## src/rtl/pipelined_adder.sv

```systemverilog
// Ripple-carry adder/subtractor split into STAGES registered slices of WIDTH/STAGES bits,
// with a valid/ready handshake that stalls the whole pipeline under backpressure.
module pipelined_adder #(
    parameter int WIDTH  = 32,
    parameter int STAGES = 4
) (
    input  logic             clk,
    input  logic             rst_n,
    input  logic             in_valid,
    output logic             in_ready,
    input  logic [WIDTH-1:0] in_1,
    input  logic [WIDTH-1:0] in_2,
    input  logic             c_in,
    input  logic             sub,
    output logic             out_valid,
    input  logic             out_ready,
    output logic [WIDTH-1:0] sum,
    output logic             c_out,
    output logic             overflow,
    output logic             zero
);

    localparam int SW  = WIDTH / STAGES;
    localparam int MSB = WIDTH - 1;
    localparam int L   = STAGES - 1;

    // Per-stage registers: operands travel with the partial sum so each stage only adds its slice.
    logic [WIDTH-1:0]  a_q [STAGES];
    logic [WIDTH-1:0]  b_q [STAGES];
    logic [WIDTH-1:0]  s_q [STAGES];
    logic [STAGES-1:0] c_q;
    logic [STAGES-1:0] v_q;
    logic              ovf_q;
    logic              zero_q;

    logic [WIDTH-1:0]  a_n [STAGES];
    logic [WIDTH-1:0]  b_n [STAGES];
    logic [WIDTH-1:0]  s_n [STAGES];
    logic [WIDTH-1:0]  s_d [STAGES];
    logic [SW:0]       slice [STAGES];
    logic [STAGES-1:0] c_n;
    logic [STAGES-1:0] c_d;
    logic              ovf_d;
    logic              zero_d;
    logic              advance;

    assign advance  = !(out_valid && !out_ready);
    assign in_ready = advance;

    always_comb begin
        // NOTE: every variable gets a value on every path through this block, so no latch is inferred.
        a_n[0] = in_1;
        b_n[0] = sub ? ~in_2 : in_2;
        s_n[0] = '0;
        c_n[0] = sub | c_in;
        for (int k = 1; k < STAGES; k++) begin
            a_n[k] = a_q[k-1];
            b_n[k] = b_q[k-1];
            s_n[k] = s_q[k-1];
            c_n[k] = c_q[k-1];
        end
        for (int k = 0; k < STAGES; k++) begin
            slice[k] = {1'b0, a_n[k][k*SW +: SW]} + {1'b0, b_n[k][k*SW +: SW]} + {{SW{1'b0}}, c_n[k]};
            s_d[k]   = s_n[k];
            s_d[k][k*SW +: SW] = slice[k][SW-1:0];
            c_d[k]   = slice[k][SW];
        end
        // Flags use the effective second operand and the complete sum leaving the last stage.
        ovf_d  = (a_n[L][MSB] == b_n[L][MSB]) && (s_d[L][MSB] != a_n[L][MSB]);
        zero_d = (s_d[L] == '0);
    end

    always_ff @(posedge clk or negedge rst_n) begin
        if (!rst_n) begin
            for (int k = 0; k < STAGES; k++) begin
                a_q[k] <= '0;
                b_q[k] <= '0;
                s_q[k] <= '0;
            end
            c_q    <= '0;
            v_q    <= '0;
            ovf_q  <= 1'b0;
            zero_q <= 1'b0;
        end else if (advance) begin
            // NOTE: non-blocking assignments let every stage sample its predecessor's old value.
            v_q[0] <= in_valid;
            for (int k = 1; k < STAGES; k++) begin
                v_q[k] <= v_q[k-1];
            end
            for (int k = 0; k < STAGES; k++) begin
                a_q[k] <= a_n[k];
                b_q[k] <= b_n[k];
                s_q[k] <= s_d[k];
            end
            c_q    <= c_d;
            ovf_q  <= ovf_d;
            zero_q <= zero_d;
        end
    end

    assign out_valid = v_q[L];
    assign sum       = s_q[L];
    assign c_out     = c_q[L];
    assign overflow  = ovf_q;
    assign zero      = zero_q;

endmodule

```

## config.mk

```make
export PLATFORM = ihp-sg13g2
export DESIGN_NAME = pipelined_adder
export DESIGN_NICKNAME = d
export VERILOG_FILES = /design/src/rtl/pipelined_adder.sv
export SDC_FILE = /design/constraint.sdc
export NUM_CORES = 1
export LEC_CHECK = 0
export ABC_AREA = 1
export BUFFER_PORTS_ARGS = -buffer_cell sg13g2_buf_1
export CAP_MARGIN = 20
export CORE_ASPECT_RATIO = 1.4
export CORE_MARGIN = 20
export CORE_UTILIZATION = 40
export CTS_CLUSTER_SIZE = 4
export DETAILED_ROUTE_END_ITERATION = 10
export PLACE_DENSITY = 0.68
export SETUP_SLACK_MARGIN = 0.4
export SLEW_MARGIN = 15
export SYNTH_ARGS = -nofsm -noshare
export SYNTH_HDL_FRONTEND = slang
export SYNTH_SLANG_ARGS = --single-unit
```

## constraint.sdc

```tcl
create_clock -name clk -period 2.6 [get_ports clk]
set_input_delay 0.52 -clock clk [delete_from_list [all_inputs] [get_ports clk]]
set_output_delay 0.52 -clock clk [all_outputs]
set_load 0.01 [all_outputs]
```

==> results of run 1 <==
registers in the layout, indices dropped and copies added (netlist names):
register and flops:
a_n 48, v_q 4, sum 32, overflow 1, b_n 48, s_d 48
zero 1, c_q 4
Yosys cell counts, drive strengths merged:
cell type	number
nor4	5
a21oi	67
nand2	163
nand4	1
or2	1
inv	57
dfrbpq	186
o21ai	77
nor3	3
mux2	44
buf	40
nor2	74
xor2	41
nand3	5
nand3b	5
a21o	1
nand2b	3
nor2b	3
xnor2	45
worst reg2reg max path: stages, from the launching register on:
cell	delay, ns
dfrbpq_1	0.19
xor2_1	0.12
nand2_1	0.05
nand2_1	0.09
nand2_1	0.06
nand2_2	0.07
nand2_2	0.03
nand2_1	0.08
nand2_1	0.06
nand2_2	0.06
nand2_2	0.04
nand2_2	0.06
nand2_2	0.04
nand2_2	0.05
nand2_1	0.05
nand2_2	0.07
xnor2_1	0.13
nand3b_1	0.11
nand2_1	0.04
routing by layer:
layer | vias to the layer above | global-route usage (%)
Metal5 | - | 0
Metal4 | 2 | 0
Metal3 | 34 | 9.56
Metal2 | 2468 | 15.6
Metal1 | 3214 | -
logic make-up after synthesis:
family | Yosys count | synth area share, %
buffers and inverters | 97 | 4.85
multiplexers | 44 | 5.22
XOR/XNOR | 86 | 8.14
flip-flops | 186 | 59.4
AO/OA/AOI/OAI | 145 | 8.63
AND/OR/NAND/NOR | 263 | 13.8
final timing paths:
path / slack, ns / from / end / cells after the start
setup reg to reg: 1.07 / a_n[24] / zero / 18
hold / removal: 0.28 / sum[2] / sum[2] / 2
min in group asynchronous: 0.63 / rst_n / sum[31] / 2
setup / recovery: 1.03 / sub / b_n[88] / 6
hold reg to reg: 0.28 / sum[2] / sum[2] / 2
max in group asynchronous: 1.45 / rst_n / sum[4] / 4
layout by cell type, fill, tap and decap left out, drive strengths merged:
cell type	n
dfrbpq	186
nand3	5
nand3b	5
mux2	44
a21oi	67
xnor2	45
a21o	1
inv	63
nor4	5
or2	1
nor2b	3
o21ai	77
nand2b	3
nor2	74
nand2	163
nor3	3
buf	244
xor2	41
nand4	1
layout make-up:
cell class	count	area share [%]
clock inverters	6	0.183
flip-flops and latches	186	51.0
inverters	57	1.77
clock buffers	49	8.41
multi-input cells	538	30.7
repair buffers	195	7.98
through the flow:
step           power [mW]  setup WS, ns  area [um2]  util (%)  hold slack (ns)
2_1_floorplan        7.88         0.908       15300         -            0.263
6_report             11.3          1.03       17900      47.7            0.284
3_5_place_dp         8.65         0.586       16300      43.6            0.280
5_1_grt              11.9         0.871       17900      47.7            0.296
4_1_cts              11.4         0.965       17900      47.7            0.289
3_3_place_gp         8.57         0.601       16300      43.6            0.275
power by group:
| part | internal, mW | switching, mW |
|---|---|---|
| Combinational | 1.14 | 1.38 |
| Sequential | 5.58 | 0.458 |
| Clock | 1.83 | 0.873 |
==> out/qor.yml, run 1 <==
wl_metal4_um: 205
ys_types: 27
gp_routability_congestion: 0.503
grt_max_degree: 17
setup_viol: 0
cts_inserted_buffers: 49
ys_seq_area_share_pct: 59.4
dp_hpwl_mm: 19.6
finalWirelength_mm: 24.7
crit_path_top_delay_cell: "buf_1"
clk_latency_ns: 0.37
drtIter0Drc: 204
wl_per_cell_um: 23.9
cts_tree: "done"
yosysWarnings: 1
dieWidth_um: 206
violations: "max-fanout violations"
drv_fanout: 1
arrival_ns: 1.81
rsz0062_at_grt: "no"
wl_metal2_mm: 13.7
rows: 60
globalRouteTotalUtil_pct: 6.11
yosys-top-cells-area: "dfrbpq_1, nand2_1, mux2_1, o21ai_1, xnor2_1"
slowest_delay_ns: 0.30
leakage_nw: 1330
fin_crit_sh_pct: 60.4
synth_cells: 821
grt_first_pass_wirelength_mm: 39.0
status: "finished with violations"
die_h_um: 272
finalSetupTns_ns: 0
timing.critical_path.cells: "buf_1, buf_1, buf_1, buf_1, xnor2_1, o21ai_1"
io_pins: 107
post-route-min-period_ns: 1.57
grt_overflow: 0
cp.required_ns: 2.84
die_area_um2: 55800
cap_viol_max_count: 0
ant_nets: 0
hold_path_class: "flip-flop to flip-flop"
worst-path-buf-inv: 4
critPathMaxFanout: 8
nWellTaps: 0
worst_pin_slew_ns: 0.263
antenna_found_initial: 0
ys_ff_latch: 186
clock-sinks: 186
slew_viol_final: 0
crit_type: "input pin to flip-flop"
power.density_nw_per_um2: 630
multi_input_area_um2: 5480
dr_total_vias: 5718
max_freq_mhz: 636
core_area_um2: 37400
hold_buffers: 0
synth_area_leader_cell: "dfrbpq_1"
synth.net_count: 891
htree_levels: 5
crit_family: "buffers and inverters"
top_layer: "Metal5"
io_buffer_count: 106
antenna_cells: 0
viasPerCell: 5.55
synth_area_um2: 15300
routed-wl-metal3_mm: 10.8
crit_top_cell: "buf_1"
regArea_um2: 9110
endpoint_kind: "flip-flop"
final.setup_skew_ns: 0.00588
maxSlewHeadroom_pct: 89.5
route.detailed.drc: 0
start_util_pct: 41.0
cts_buffer_depth: 3
clkTransAtPathRegs_ns: 0.03
ir_worst_vdd_mv: 12.2
yosysTopAreaCellShare_pct: 59.4
fillers: 2179
synth_area_per_cell_um2: 18.7
dr.pass1.iters: 4
cts_root_buf: "buf_8"
finalNonFillerCells: 1031
postCtsSetupRepairBufs: 0
placed_cells: 976
nets: 1097
grt_pass1_vias: 5965
cp-start-kind: "input pin"
hold_violations: 0
syn2layout_area_growth_pct: 16.5
post_cts_resized: 0
drive_above_1_share_pct: 9.02
No activity file was read; power rests on OpenSTA's default activity.
==> run 2: changes to the inputs <==
- PLACE_DENSITY: 0.68 -> 0.7
- clock period: 2.6 -> 1.3 ns (I/O delays scaled with it)
==> out/qor.yml, run 2 (same netlist as run 1, synthesis figures left out) <==
maxSlewHeadroom_pct: 88.7
cap_viol_max_count: 0
cp-start-kind: "flip-flop"
start_util_pct: 41.0
nets: 1367
crit_path_top_delay_cell: "dfrbpq_2"
clkTransAtPathRegs_ns: 0.03
ir_worst_vdd_mv: 16.6
cts_tree: "done"
die_h_um: 272
crit_family: "simple AND/OR/NAND/NOR gates"
slew_viol_final: 0
r2r_setup_slack_ns: -0.29
post-route-min-period_ns: 1.59
io_pins: 107
final.setup_skew_ns: 0.0133
slowest_delay_ns: 0.19
clk_latency_ns: 0.38
final_cell_mix: "buf_1, dfrbpq_1, buf_16"
dr_total_vias: 7781
status: "finished with violations"
dr.pass1.iters: 6
io_buffer_count: 106
violations: "max-fanout violations, negative setup slack"
core_area_um2: 37400
gp_routability_congestion: 0.499
leakage_nw: 1100
rsz0062_at_grt: "yes"
pre_cts_slack_ns: -0.242
max_freq_mhz: 628
die_area_um2: 55800
clock-sinks: 186
crit_type: "flip-flop to flip-flop"
endpoint_kind: "flip-flop"
viasPerCell: 5.97
wl_per_cell_um: 30.6
cts_root_buf: "buf_8"
htree_levels: 5
grtUsagemetal4_pct: 0.209
fin_crit_sh_pct: 122
drtIter0Drc: 551
arrival_ns: 1.84
antenna_found_initial: 0
power.density_nw_per_um2: 1200
finalWirelength_mm: 39.8
ant_nets: 0
drv_fanout: 1
cp.required_ns: 1.55
globalRouteTotalUtil_pct: 8.20
grt_max_degree: 17
syn2layout_area_growth_pct: 66.8
worst_pin_slew_ns: 0.283
worst-path-buf-inv: 1
nWellTaps: 0
cts_buffer_depth: 3
hold_violations: 0
grt_util_metal2_pct: 23.0
grt-busiest-layer: "Metal2"
grt_overflow: 0
cts_inserted_buffers: 49
layout_setup_ws_ns: -0.291
route.detailed.drc: 0
hold_path_class: "input pin to flip-flop"
critPathMaxFanout: 2
fin_util_pct: 68.3
rows: 60
metal3_usage_pct: 11.1
grt_pass1_vias: 7373
timing.critical_path.cells: "xor2_1, nand2_1, nand2_2, nand2_2, nand2_2, nand2_2, nand2_2, nand2_2, nand2_2, nand2_2, nand2_2, nand2_2, nand2_2, nand2_2, nand2_2, buf_1, nand2b_1, nand2_2, o21ai_1"
grt_first_pass_wirelength_mm: 51.7
drive_above_1_share_pct: 39.1
crit_top_cell: "nand2_2"
setup_viol: 29
dp_hpwl_mm: 20.5
antenna_cells: 0
final_common_cell: "buf_1"
dieWidth_um: 206
## run 2: stage by stage
stage	instance area [um2]	std cells	power (mW)	setup TNS (ns)	hold slack [ns]
3_5_place_dp	17500	1079	18.1	-13.81	0.278
4_1_cts	23300	1241	27.2	-1.15	0.0309
3_3_place_gp	17500	1079	17.9	-9.77	0.274
5_1_grt	25600	1303	31.8	-7.19	0.0156
2_1_floorplan	15500	821	16.0	-0.269	0.263
6_report	25600	1303	30.6	-3.63	0.0675
## run 2: report_power, final
group          switching [mW]  internal [mW]
clock network            1.89           3.68
registers                1.19           11.3
logic                    5.08           7.52
## run 2: worst register-to-register path, stage delays in order (launching register included)
cell	delay, ns
dfrbpq_2	0.19
xor2_1	0.12
nand2_1	0.07
nand2_2	0.07
nand2_2	0.05
nand2_2	0.07
nand2_2	0.04
nand2_2	0.06
nand2_2	0.04
nand2_2	0.06
nand2_2	0.05
nand2_2	0.08
nand2_2	0.05
nand2_2	0.07
nand2_2	0.05
nand2_2	0.07
buf_1	0.09
nand2b_1	0.05
nand2_2	0.07
o21ai_1	0.10
## run 2: layout make-up
| class | count | area (um2) |
|---|---|---|
| Multi-Input combinational cell | 538 | 6170 |
| Timing Repair Buffer | 465 | 8350 |
| Clock buffer | 51 | 1520 |
| Clock inverter | 6 | 32.7 |
| Sequential cell | 186 | 9180 |
| Inverter | 57 | 341 |
| Fill cell | 1444 | 11900 |
## run 2: metal layers
layer | share of wire [%] | vias up | wire [um]
Metal1 | - | 3769 | -
Metal2 | 57 | 3725 | 22800
Metal5 | 0 | - | 0
Metal3 | 37 | 287 | 14700
Metal4 | 5.8 | 0 | 2310
## run 2: path summary, 6_finish.rpt
check / start / to / depth (start not counted)
setup / recovery: b_n[24] / overflow / 19
hold / removal: in_1[16] / a_n[80] / 3
setup reg to reg: b_n[24] / overflow / 19
hold reg to reg: b_n[95] / b_n[95] / 2
max in group asynchronous: rst_n / b_n[89] / 3
min in group asynchronous: rst_n / sum[31] / 1
## run 2: repair_timing
item                                    CTS  global route
pin swaps                                30            30
endpoints found under the setup margin  223           222
setup buffers                           105            62
gates resized for setup                 374           227
hold buffers                              0             0
